File: src/rtl/fetch_seq.sv
// fetch_seq: instruction-fetch sequencer for the 8-bit CPU.
// Fetches 1- or 2-byte instructions from program memory, supplies the
// next-PC value and halt flag to the PC register, and issues complete
// instructions to decode.
// Optional feature macro: FETCH_BRANCH_EN (taken-branch redirection on accept).
//
// Handshakes:
//   memory : mem_req/mem_addr are held until mem_rdy; a read completes in
//            any cycle where mem_req & mem_rdy (zero-wait allowed). mem_rdy
//            is ignored while mem_req is low.
//   decode : o_ir_valid/i_ir_ready; an instruction is accepted in a cycle
//            where both are high. o_opcode/o_operand hold until accepted.
// i_flush overrides everything: no request, no valid, and a pending
// i_ir_ready or mem_rdy in that cycle is discarded.
module fetch_seq #(
  parameter logic [7:0] HALT_OP  = 8'hFF,
  parameter int         LONG_BIT = 7
) (
  input  logic       clk,
  input  logic       rst,
  input  logic [7:0] i_pc,
  input  logic       i_flush,
  output logic [7:0] o_pc_add,
  output logic       o_is_done,
  output logic       mem_req,
  output logic [7:0] mem_addr,
  input  logic       mem_rdy,
  input  logic [7:0] mem_data,
  output logic       o_ir_valid,
  input  logic       i_ir_ready,
  output logic [7:0] o_opcode,
  output logic [7:0] o_operand,
  input  logic       i_br_taken,
  input  logic [7:0] i_br_target,
  output logic [1:0] o_dbg_state
);

  typedef enum logic [1:0] {
    FETCH_OP  = 2'd0,
    FETCH_ARG = 2'd1,
    ISSUE     = 2'd2,
    HALT      = 2'd3
  } state_t;

  state_t     r_state;
  logic [7:0] r_opcode;
  logic [7:0] r_operand;
  logic       r_is_done;

  logic       w_fetching;
  logic       w_mem_req;
  logic       w_rd_done;
  logic       w_ir_valid;
  logic       w_accept;
  logic       w_redirect;

  assign w_fetching = (r_state == FETCH_OP) || (r_state == FETCH_ARG);
  // Reset and flush both suppress the request so stray mem_rdy is ignored.
  assign w_mem_req  = w_fetching && !rst && !i_flush;
  assign w_rd_done  = w_mem_req && mem_rdy;
  assign w_ir_valid = (r_state == ISSUE) && !i_flush;
  assign w_accept   = w_ir_valid && i_ir_ready;

`ifdef FETCH_BRANCH_EN
  assign w_redirect = w_accept && i_br_taken;
`else
  // Branch inputs stay on the port list but have no effect in this build.
  assign w_redirect = 1'b0;
  logic w_unused_br;
  assign w_unused_br = ^{i_br_taken, i_br_target};
`endif

  // Next-PC select: +1 per completed byte read, branch target on a taken
  // accept, otherwise hold the current PC.
  always_comb begin
    o_pc_add = i_pc;
    if (w_rd_done) begin
      o_pc_add = i_pc + 8'd1;
    end else if (w_redirect) begin
`ifdef FETCH_BRANCH_EN
      o_pc_add = i_br_target;
`else
      o_pc_add = i_pc;
`endif
    end
  end

  // Fetch FSM with registered instruction bytes and halt flag.
  always_ff @(posedge clk or posedge rst) begin
    if (rst) begin
      r_state   <= FETCH_OP;
      r_opcode  <= 8'h00;
      r_operand <= 8'h00;
      r_is_done <= 1'b0;
    end else if (i_flush) begin
      r_state   <= FETCH_OP;
      r_opcode  <= 8'h00;
      r_operand <= 8'h00;
      r_is_done <= 1'b0;
    end else begin
      case (r_state)
        FETCH_OP: begin
          if (mem_rdy) begin
            r_opcode  <= mem_data;
            r_operand <= 8'h00;
            if (mem_data == HALT_OP) begin
              r_state   <= HALT;
              r_is_done <= 1'b1;
            end else if (mem_data[LONG_BIT]) begin
              r_state <= FETCH_ARG;
            end else begin
              r_state <= ISSUE;
            end
          end
        end
        FETCH_ARG: begin
          if (mem_rdy) begin
            r_operand <= mem_data;
            r_state   <= ISSUE;
          end
        end
        ISSUE: begin
          if (i_ir_ready) begin
            r_state <= FETCH_OP;
          end
        end
        HALT: begin
          r_state <= HALT;
        end
        default: begin
          r_state <= FETCH_OP;
        end
      endcase
    end
  end

  assign mem_req     = w_mem_req;
  assign mem_addr    = i_pc;
  assign o_ir_valid  = w_ir_valid;
  assign o_opcode    = r_opcode;
  assign o_operand   = r_operand;
  assign o_is_done   = r_is_done;
  assign o_dbg_state = r_state;

endmodule

File: config.mk
export PLATFORM = ihp-sg13g2
export DESIGN_NAME = fetch_seq
export DESIGN_NICKNAME = d
export VERILOG_FILES = /design/src/rtl/fetch_seq.sv
export SDC_FILE = /design/constraint.sdc
export NUM_CORES = 1
export LEC_CHECK = 0
export BUFFER_PORTS_ARGS = -buffer_cell sg13g2_buf_2
export CAP_MARGIN = 40
export CORE_UTILIZATION = 46
export CTS_BUF_LIST = sg13g2_buf_2 sg13g2_buf_4 sg13g2_buf_8
export DETAILED_ROUTE_END_ITERATION = 12
export GPL_ROUTABILITY_DRIVEN = 0
export HOLD_SLACK_MARGIN = 0.1
export PLACE_DENSITY = 0.83
export SYNTH_ARGS = -nofsm -noshare
export SYNTH_HDL_FRONTEND = slang
export SYNTH_SLANG_ARGS = --single-unit
export TNS_END_PERCENT = 1
File: constraint.sdc
create_clock -name clk -period 1 [get_ports clk]
set_input_delay 0.1 -clock clk [delete_from_list [all_inputs] [get_ports clk]]
set_output_delay 0.1 -clock clk [all_outputs]
set_load 0.02 [all_outputs]
* Word-level counts from Yosys, hierarchy flattened
Cells that the tools add are included.
W data, S select, Z words.
** Word-level totals
- Bits in registers :: 19
- Input bits :: 30
- Output and inout port bits :: 37
- Word-level logic and storage cells :: 46
** Cells by class
- Add/sub/neg operators :: 1
- Eq/ne operators :: 7
- Multiplexer cells :: 18
- Reduce and logical (&&, ||, !) cells :: 16
** Operators by type and width (count)
- $mux W8 :: 6
- $pmux W8 S2 :: 1
- $mux W2 :: 6
- $ne A3 B3 Y1 const B :: 3
- $reduce_and A3 Y1 :: 3
- $add A8 B1 Y8 const B :: 1
- $eq A8 B8 Y1 const B :: 1
- $pmux W2 S4 :: 1
- $reduce_bool A2 Y1 :: 3
- $eq A2 B2 Y1 const B :: 2
- $logic_and A1 B1 Y1 :: 4
- $mux W1 :: 4
- $reduce_bool A3 Y1 :: 1
- $eq A2 B1 Y1 const B :: 1
- $logic_not A1 Y1 :: 2
- $logic_not A2 Y1 :: 1
- $reduce_and A2 Y1 :: 1
- $logic_or A1 B1 Y1 :: 1

* Depth between registers and ports, before layout
Gate-level depths: netlist of run 1.
- Word-level depth :: 6
- Gate-level depth with buffers :: 5
- Gate-level depth less buffers :: 4

* Worst setup path before layout of run 1
No wires, ideal clock.
- Kind :: reg2out
- Start :: register r_state[1], in the netlist o_dbg_state[1]
- End :: output o_pc_add[3]
- Data arrival time :: 938 ps
- Data required time :: 900 ps
- Slack :: -38 ps
- Stages on the path, launching flop included :: 6
- Buffers on the path :: 1
- Path through :: dfrbpq_1 > nand2b_2 > buf_8 > nor3_2 > nand4_1 > xnor2_1
** On the way
- Cells in the longest elaborated chain, start to end :: 6
- Elaborated cells between the ends (all ways) :: 7
- Classes of those cells :: eq/ne (1); mux (1); reduce/logical (5)
** Ends and longest elaborated chain
- start: declaration :: line 45 : state_t r_state;
- start signal: assignment :: line 91 : r_state <= FETCH_OP;
- start signal: assignment :: line 96 : r_state <= FETCH_OP;
- start signal: assignment :: line 107 : r_state <= HALT;
- $eq A2 B1 Y1 / $logic_not A2 Y1 (equally long branches) :: line 57 : assign w_fetching = (r_state == FETCH_OP) || (r_state == FETCH_ARG);
- $logic_or A1 B1 Y1 * :: line 57
- $logic_and A1 B1 Y1 * (2 in a row) :: line 59 : assign w_mem_req = w_fetching && !rst && !i_flush;
- $logic_and A1 B1 Y1 * :: line 60 : assign w_rd_done = w_mem_req && mem_rdy;
- $mux W8 * :: line 77 : if (w_rd_done) begin
- end: declaration :: line 23 : output logic [7:0] o_pc_add,
Mark *: on every way between the ends. The rest lies on a longest branch, timed or not.

* Final worst setup path of run 1
- Start :: register r_state[1], in the netlist o_dbg_state[1]
- End :: output o_pc_add[7]
The elaborated chain is that of the path after synthesis.

==> impl_metrics.ini, run 1 <==
[layout]
multi_input_area_um2 = 791
fin_nets = 220
diodes = 0
register_area_um2 = 933
area_growth_pct = 36.6
drive_gt1_frac = 0.377
fillCellCount = 189
fin_cells = 191

[floorplanning]
pin_count = 67
tap_cells = 0
chipWidth_um = 98.7
fp-row-count = 16
fp.coreArea_um2 = 3830
die-area_um2 = 9740
die_h_um = 98.7
initial_core_util = 0.487

[detailed_routing]
routed_wl_mm = 4.63
wl_metal4_um = 101
vias = 1082
drc = 0
firstDrtPassIters = 4
wire_per_inst_um = 24.2
dr_wl_metal3_mm = 1.59
drtIter0Drc = 135
metal2_length_mm = 2.94
ant_nets = 0
vias_per_cell = 5.66

[placement]
post-dp-hpwl_mm = 3.73
place_inst = 175
numPortBuffers = 57

[clock_network]
clock-sinks = 19
cts_tree = built
htree_num_levels = 2
clock_latency_ns = 0.19
clk_path_buf_depth = 2
clockRootBuffer = buf_2
cts.clk_slew.worst_paths_ns = 0.06
numCtsBuffers = 5

[grt]
grt_overflow = 0
grt_pass1_wl_mm = 6.93
grt_pass1_vias = 1063
antenna_found_initial = 0
grt_max_degree = 9
grt_util_all_layers = 0.0679

[synthesis]
ys_warn_count = 1
ys_ff_latch = 19
ys_seq_area_frac = 0.499
syn-mean-instance-area_um2 = 15.7
ys_types = 22
synth_flop_cell = dfrbpq_1
synthesis.area_um2 = 1870
synth_nets = 149
synthCells = 119

[sta]
finalHoldViolCount = 0
finalSetupViolCount = 8
worst_slew_pin_slew_ns = 0.232
max_freq_mhz = 834
grt_setup_unrepaired = true
drv_slew = 0
fin_skew_ns = 0.00374
period_needed_ns = 1.20
max-slew-margin-rel = 0.908
fanout_violations = 0
setup_ws_ns = -0.199
tns_ns = -1.03
hold_slack_ns = 0.119
post-route-period-util = 1.20

[min_path]
hold_start = mem_data[7]
worst_hold_path.num_cells = 3
hold_class = primary input to flop
hold_end = o_dbg_state[0]

[critical_path]
crit_family = simple AND/OR/NAND/NOR gates
crit_chain = nand2b_2 -> nor4_2 -> nand4_1 -> xnor2_1 -> buf_2
reg2reg_depth = 5
worstSetupEndpointType = primary output
critPathBufInv = 1
cpPeakStageDelay_ns = 0.19
crit_fanout = 3
r2r_slack_ns = 0.10
cp_data_arrival_time_ns = 1.10
required_ns = 0.90
slowest_stage = dfrbpq_2
regToRegEndpoint = o_opcode[5]
reg2reg_from = o_dbg_state[1]
path_class = flop to primary output
worst_setup_path_start_kind = flop

[power]
leakage_nw = 98.0
power.density_nw_per_um2 = 652
ir_worst_vdd_uv = 4500
power_mw = 1.66

[outcome]
violations = setup timing
status = finished with violations

[job]
drv_cap = 0
-- synth_stat cells (all sizes together) (2+ instances only) --
| cell | count | area [um2] |
|---|---|---|
| nor4 | 2 | 32.7 |
| inv | 5 | 27.2 |
| nand2 | 19 | 138 |
| nand4 | 5 | 54.4 |
| dfrbpq | 19 | 931 |
| nand2b | 9 | 87.1 |
| o21ai | 7 | 63.5 |
| xnor2 | 6 | 87.1 |
| xor2 | 2 | 29.0 |
| a21oi | 12 | 114 |
| nor3 | 5 | 52.6 |
| buf | 14 | 120 |
| nand3 | 11 | 99.8 |
-- cell families (layout without fill, tap and decap cells) --
kind of cell	count (synthesis)	count (layout)	share of synthesized area
AND/OR/NAND/NOR	53	53	0.258
AO/OA/AOI/OAI	20	20	0.102
flip-flops	19	19	0.499
buffers and inverters	19	91	0.0788
XOR/XNOR	8	8	0.0623
-- layout by cell type, fill, tap and decap left out, types with 2 or more instances in the layout --
cell type	instances
buf_1	13
nand4_1	5
dlygate4sd3_1	6
a21oi_1	11
inv_1	6
nand2_1	19
nor3_1	4
nand3_1	11
nand2b_1	8
xor2_1	2
dfrbpq_1	18
xnor2_1	6
buf_2	66
o21ai_1	7
-- stage by stage --
stage                     utilization  cell area [um2]  setup WS [ns]
after floorplan                     -             1870         0.0101
after global placement          0.616             2360         0.0400
after detailed placement        0.616             2360        -0.0495
after CTS                       0.654             2510         -0.196
after global routing            0.665             2550         -0.284
final                           0.665             2550         -0.199
-- layer usage --
| metal | track usage | vias up | share of wire |
|---|---|---|---|
| Metal2 | 0.204 | 504 | 0.63 |
| Metal3 | 0.0832 | 27 | 0.34 |
| Metal1 | - | 551 | - |
| Metal5 | 0 | - | 0 |
| Metal4 | 0 | 0 | 0.022 |
-- power breakdown --
part / internal [mW] / switching [mW]
Sequential: 1.07 / 0.0132
Combinational: 0.115 / 0.160
Clock: 0.140 / 0.165
-- final cells by class --
type,count,area share
multi-input combinational,81,0.311
timing repair buffer,78,0.286
sequential,19,0.366
clock buffer,7,0.0249
inverter,5,0.0107
clock inverter,1,0.00214
-- worst max-delay path by stage --
stage / slack (ns) / depth (start not counted) / from / end
global placement: 0.04 / 6 / o_dbg_state[1] / o_pc_add[5]
finish: -0.20 / 5 / o_dbg_state[1] / o_pc_add[7]
detailed placement: -0.05 / 5 / o_dbg_state[1] / o_pc_add[7]
global route: -0.28 / 5 / o_dbg_state[1] / o_pc_add[7]
floorplan: 0.01 / 4 / o_dbg_state[1] / o_pc_add[7]
CTS: -0.20 / 5 / o_dbg_state[1] / o_pc_add[7]
-- state kept, by name (all words and copies together) (netlist names) --
register     flops
o_opcode         8
o_operand        8
o_is_done        1
o_dbg_state      2
-- worst reg2reg max path, delay by kind of cell, from the launching register on --
family	cells	stage delay [ns]
compound gates	2	0.24
buf+inv	2	0.23
flops	1	0.19
simple gates	1	0.10
-- what timing repair did --
item | in CTS | in global routing
hold buffers | 4 | 2
gates resized for setup | 0 | 3
setup endpoints to repair | 8 | 23
setup buffers | 2 | 0
endpoints found under the hold margin | 4 | 2
pin swaps | 5 | 1
Note: power is estimated with default switching activity, not from simulation.
==> run 2, diff against run 1 <==
==> constraint.sdc (replaced) <==
create_clock -name clk -period 1 [get_ports clk]
set_input_delay 0.05 -clock clk [delete_from_list [all_inputs] [get_ports clk]]
set_output_delay 0.05 -clock clk [all_outputs]
set_load 0.02 [all_outputs]
==> run 2 against run 1 <==
The flow still finishes with violations (setup timing). Maximum frequency grew 7.9%. Core utilization grew 2.2 points. Flip-flop and latch count is the same. Critical endpoint is now o_pc_add[6]. Setup slack gained 0.088 ns. Highest routed layer unchanged. Clock-buffer cell count shrank 2.
==> impl_metrics.ini, run 2 (synthesis gave the netlist of run 1 again) <==
[power]
power.density_nw_per_um2 = 623
leakage_nw = 93.8
power_mw = 1.64
ir_worst_vdd_uv = 6080

[grt]
grt_overflow = 0
grt_util_all_layers = 0.0749
grt_pass1_wl_mm = 7.68
antenna_found_initial = 0
grt_max_degree = 9
grt_pass1_vias = 1092

[floorplanning]
initial_core_util = 0.487
die-area_um2 = 9740
fp-row-count = 16
pin_count = 67
chipWidth_um = 98.7
tap_cells = 0
die_h_um = 98.7
fp.coreArea_um2 = 3830

[critical_path]
r2r_slack_ns = 0.08
reg2reg_depth = 6
cp_data_arrival_time_ns = 1.06
worstSetupEndpointType = primary output
path_class = flop to primary output
reg2reg_from = o_dbg_state[1]
regToRegEndpoint = o_operand[4]
required_ns = 0.95
worst_setup_path_start_kind = flop
crit_fanout = 3

[layout]
fin_nets = 227
layout_commonest_cell = buf_2
drive_gt1_frac = 0.378
final_core_util = 0.687
diodes = 0
area_growth_pct = 41.1
mostFrequentLayoutCells = 66 x buf_2, 18 x nand2_1, 18 x dfrbpq_1

[placement]
pre_cts_slack_ns = 0.0196
numPortBuffers = 57
post-dp-hpwl_mm = 3.81

[clock_network]
clk_path_buf_depth = 2
cts_tree = built
clock-sinks = 19
cts.clk_slew.worst_paths_ns = 0.06
clock_latency_ns = 0.18
clockRootBuffer = buf_2
numCtsBuffers = 5
htree_num_levels = 2

[detailed_routing]
ant_nets = 0
drtIter0Drc = 125
drc = 0
vias_per_cell = 6.08
firstDrtPassIters = 4
wire_per_inst_um = 27.1
routed_wl_mm = 5.31
vias = 1192

[outcome]
status = finished with violations
violations = setup timing

[sta]
max_freq_mhz = 900
period_needed_ns = 1.11
finalHoldViolCount = 0
grt_setup_unrepaired = true
fanout_violations = 0
post-route-period-util = 1.11
setup_ws_ns = -0.112
max-slew-margin-rel = 0.913
finalSetupViolCount = 8
worst_slew_pin_slew_ns = 0.217
drv_slew = 0
fin_skew_ns = 0.00549

[min_path]
hold_start = i_ir_ready
worst_hold_path.num_cells = 4
hold_class = primary input to flop
hold_end = o_dbg_state[1]

[job]
drv_cap = 0
run 2: power breakdown:
group	internal (mW)	switching, mW
combinational	0.129	0.171
clock	0.102	0.154
sequential	1.07	0.0134
total	1.30	0.338
run 2: metrics by stage:
step | std cells | cell area, um2 | hold slack [ns] | TNS, ns
2_1_floorplan | 119 | 1870 | 0.156 | 0
3_3_place_gp | 175 | 2370 | 0.242 | 0
3_5_place_dp | 175 | 2370 | 0.236 | 0
4_1_cts | 194 | 2610 | 0.129 | -0.575
5_1_grt | 196 | 2630 | 0.132 | -1.44
6_report | 196 | 2630 | 0.136 | -0.780
run 2: cell type report:
cell class / instances / area, um2
clock buffers: 5 / 45.4
clock inverters: 1 / 5.44
inverters: 5 / 27.2
multi-input cells: 81 / 795
fillers: 180 / 1200
flip-flops and latches: 19 / 933
repair buffers: 85 / 826
run 2: worst max path at each step:
stage	endpoint	start	slack, ns
2_1_floorplan	o_pc_add[3]	o_dbg_state[1]	0.01
3_3_place_gp	o_pc_add[5]	o_dbg_state[1]	0.08
3_5_place_dp	o_pc_add[3]	o_dbg_state[1]	0.02
4_1_cts	o_pc_add[3]	o_dbg_state[1]	-0.10
5_1_grt	o_pc_add[3]	o_dbg_state[1]	-0.20
6_report	o_pc_add[6]	o_dbg_state[1]	-0.11
run 2: timing repair:
item / 4_1_cts / 5_1_grt
gates resized for setup: 3 / 4
setup buffers: 4 / 2
hold endpoints to repair: 17 / 0
setup endpoints to repair: 8 / 23
hold buffers: 9 / 0
pin swaps: 6 / 2
run 2: layer usage:
layer   global-route usage  wire length (um)
Metal2               0.238              3150
Metal3              0.0824              1690
Metal4                   0               469
Metal5                   0                 0
run 2: worst max-delay path, cell delays in order (launching register included):
cell and delay, ns:
dfrbpq_2 0.20, nand2b_2 0.13, nor4_2 0.16, nand3_1 0.16, xnor2_1 0.13, buf_2 0.11
==> run 3, diff against run 2 <==
- BUFFER_PORTS_ARGS: -buffer_cell sg13g2_buf_2 -> default
- CORE_AREA: default -> 18 18 81 84
- CORE_UTILIZATION: 46 -> default
- DIE_AREA: default -> 0 0 99 102
- DONT_BUFFER_PORTS: default -> 1
- PLACE_DENSITY: 0.83 -> 0.66
==> run 3 against run 2 <==
The flow still finishes with violations (setup timing). Final cell count fell by 24%. Wire length decreased by 24%. Register-to-register slack is essentially flat. Largest cell class unchanged. First-iteration DRC count is 53% lower. Maximum frequency is 0.86% lower. Combinational power is 38% lower. Flip-flop and latch count did not move. Highest routed layer unchanged. Global-route usage fell by 1.8 points. Clock-buffer cell count unchanged. Core utilization decreased by 13 points.
==> impl_metrics.ini, run 3 (synthesis gave the netlist of run 1 again) <==
[detailed_routing]
routed_wl_mm = 4.04
drc = 0
drtIter0Drc = 59
vias_per_cell = 6.07
ant_nets = 0
firstDrtPassIters = 4
vias = 898
wire_per_inst_um = 27.3

[critical_path]
reg2reg_depth = 6
path_class = flop to primary output
worst_setup_path_start_kind = flop
cpPeakStageDelay_ns = 0.20
r2r_slack_ns = 0.07
required_ns = 0.95
cp-startpoint = o_dbg_state[1]
crit_fanout = 3
regToRegEndpoint = o_operand[1]
crit_chain = nand2b_2 -> nor4_2 -> buf_1 -> nand3_1 -> xnor2_1 -> buf_2
reg2reg_from = o_dbg_state[1]
slowest_stage = dfrbpq_2
cp_data_arrival_time_ns = 1.07
worstSetupEndpointType = primary output

[sta]
worst_slew_pin_slew_ns = 0.235
period_needed_ns = 1.12
hold_slack_ns = 0.100
setup_ws_ns = -0.121
fin_skew_ns = 0.0123
grt_setup_unrepaired = true
tns_ns = -0.563
finalSetupViolCount = 8
finalHoldViolCount = 0
max-slew-margin-rel = 0.906
fanout_violations = 0
drv_slew = 0
post-route-period-util = 1.12
max_freq_mhz = 892

[layout]
fin_cells = 148
fin_nets = 179
mostFrequentLayoutCells = 19 x buf_2, 18 x nand2_1, 18 x dfrbpq_1
diodes = 0
fillCellCount = 231
layout_commonest_cell = buf_2
area_growth_pct = 19.1
multi_input_area_um2 = 802
drive_gt1_frac = 0.196
register_area_um2 = 933

[floorplanning]
die-area_um2 = 10100
tap_cells = 0
die_h_um = 102
pin_count = 67
fp-row-count = 17
chipWidth_um = 99
initial_core_util = 0.465
fp.coreArea_um2 = 4010

[clock_network]
htree_num_levels = 2
cts.clk_slew.worst_paths_ns = 0.07
clockRootBuffer = buf_2
clock-sinks = 19
cts_tree = built
clock_latency_ns = 0.19
numCtsBuffers = 5
clk_path_buf_depth = 2

[power]
power_mw = 1.55
leakage_nw = 121
ir_worst_vdd_uv = 8380
power.density_nw_per_um2 = 698

[grt]
grt_max_degree = 21
grt_overflow = 0
antenna_found_initial = 0
grt_pass1_vias = 871
grt_use_metal2 = 0.154
grt_pass1_wl_mm = 6.23
grt_util_all_layers = 0.0571
grt_util_metal4 = 0
grt.busiest_layer = Metal2
use_metal3 = 0.0814

[outcome]
status = finished with violations
violations = setup timing

[min_path]
hold_end = mem_addr[7]
worst_hold_path.num_cells = 0
hold_class = primary input to primary output
hold_start = i_pc[7]

[placement]
pre_cts_slack_ns = 0.0629
place_inst = 125
post-dp-hpwl_mm = 3.11
numPortBuffers = 0

[job]
drv_cap = 0
## run 3: final cells by class
cell class,count,area share
Inverter,5,0.0123
Sequential cell,19,0.420
Multi-Input combinational cell,81,0.361
Clock inverter,1,0.00245
Clock buffer,5,0.0204
Timing Repair Buffer,37,0.184
## run 3: report_power, final
group / total [mW] / internal [mW] / switching, mW
registers: 1.11 / 1.07 / 0.0366
clock network: 0.258 / 0.102 / 0.155
logic: 0.187 / 0.0860 / 0.101
total: 1.55 / 1.26 / 0.293
## run 3: critical path: cells and delay by family (launching register included)
kind	cells	cell delay [ns]
AND/OR/NAND/NOR	3	0.36
XOR/XNOR	1	0.10
flip-flops	1	0.20
buffers and inverters	2	0.21
## run 3: timing repair
action,CTS,global route
hold endpoints to repair,19,0
gates resized for setup,4,9
hold buffers,10,0
pin swaps,6,4
gates cloned,0,0
setup endpoints to repair,7,19
setup buffers,2,2
## run 3: per-stage QoR
step                      cell area (um2)   util
after detailed placement             1910  0.476
after floorplan                      1870      -
after global placement               1910  0.476
after CTS                            2140  0.535
final                                2220  0.554
after global routing                 2220  0.554
## run 3: per-layer routing
| metal | vias to the layer above | routed length (um) |
|---|---|---|
| Metal3 | 17 | 1610 |
| Metal4 | 0 | 63 |
| Metal5 | - | 0 |
| Metal2 | 415 | 2360 |
| Metal1 | 466 | - |
## run 3: how the worst max path moves through the flow
stage,endpoint,slack [ns],depth (start not counted)
final,o_pc_add[6],-0.12,6
after global routing,o_pc_add[7],-0.21,5
after CTS,o_pc_add[7],-0.12,5
after detailed placement,o_pc_add[7],0.06,5
after global placement,o_pc_add[7],0.09,5
after floorplan,o_pc_add[3],0.01,5
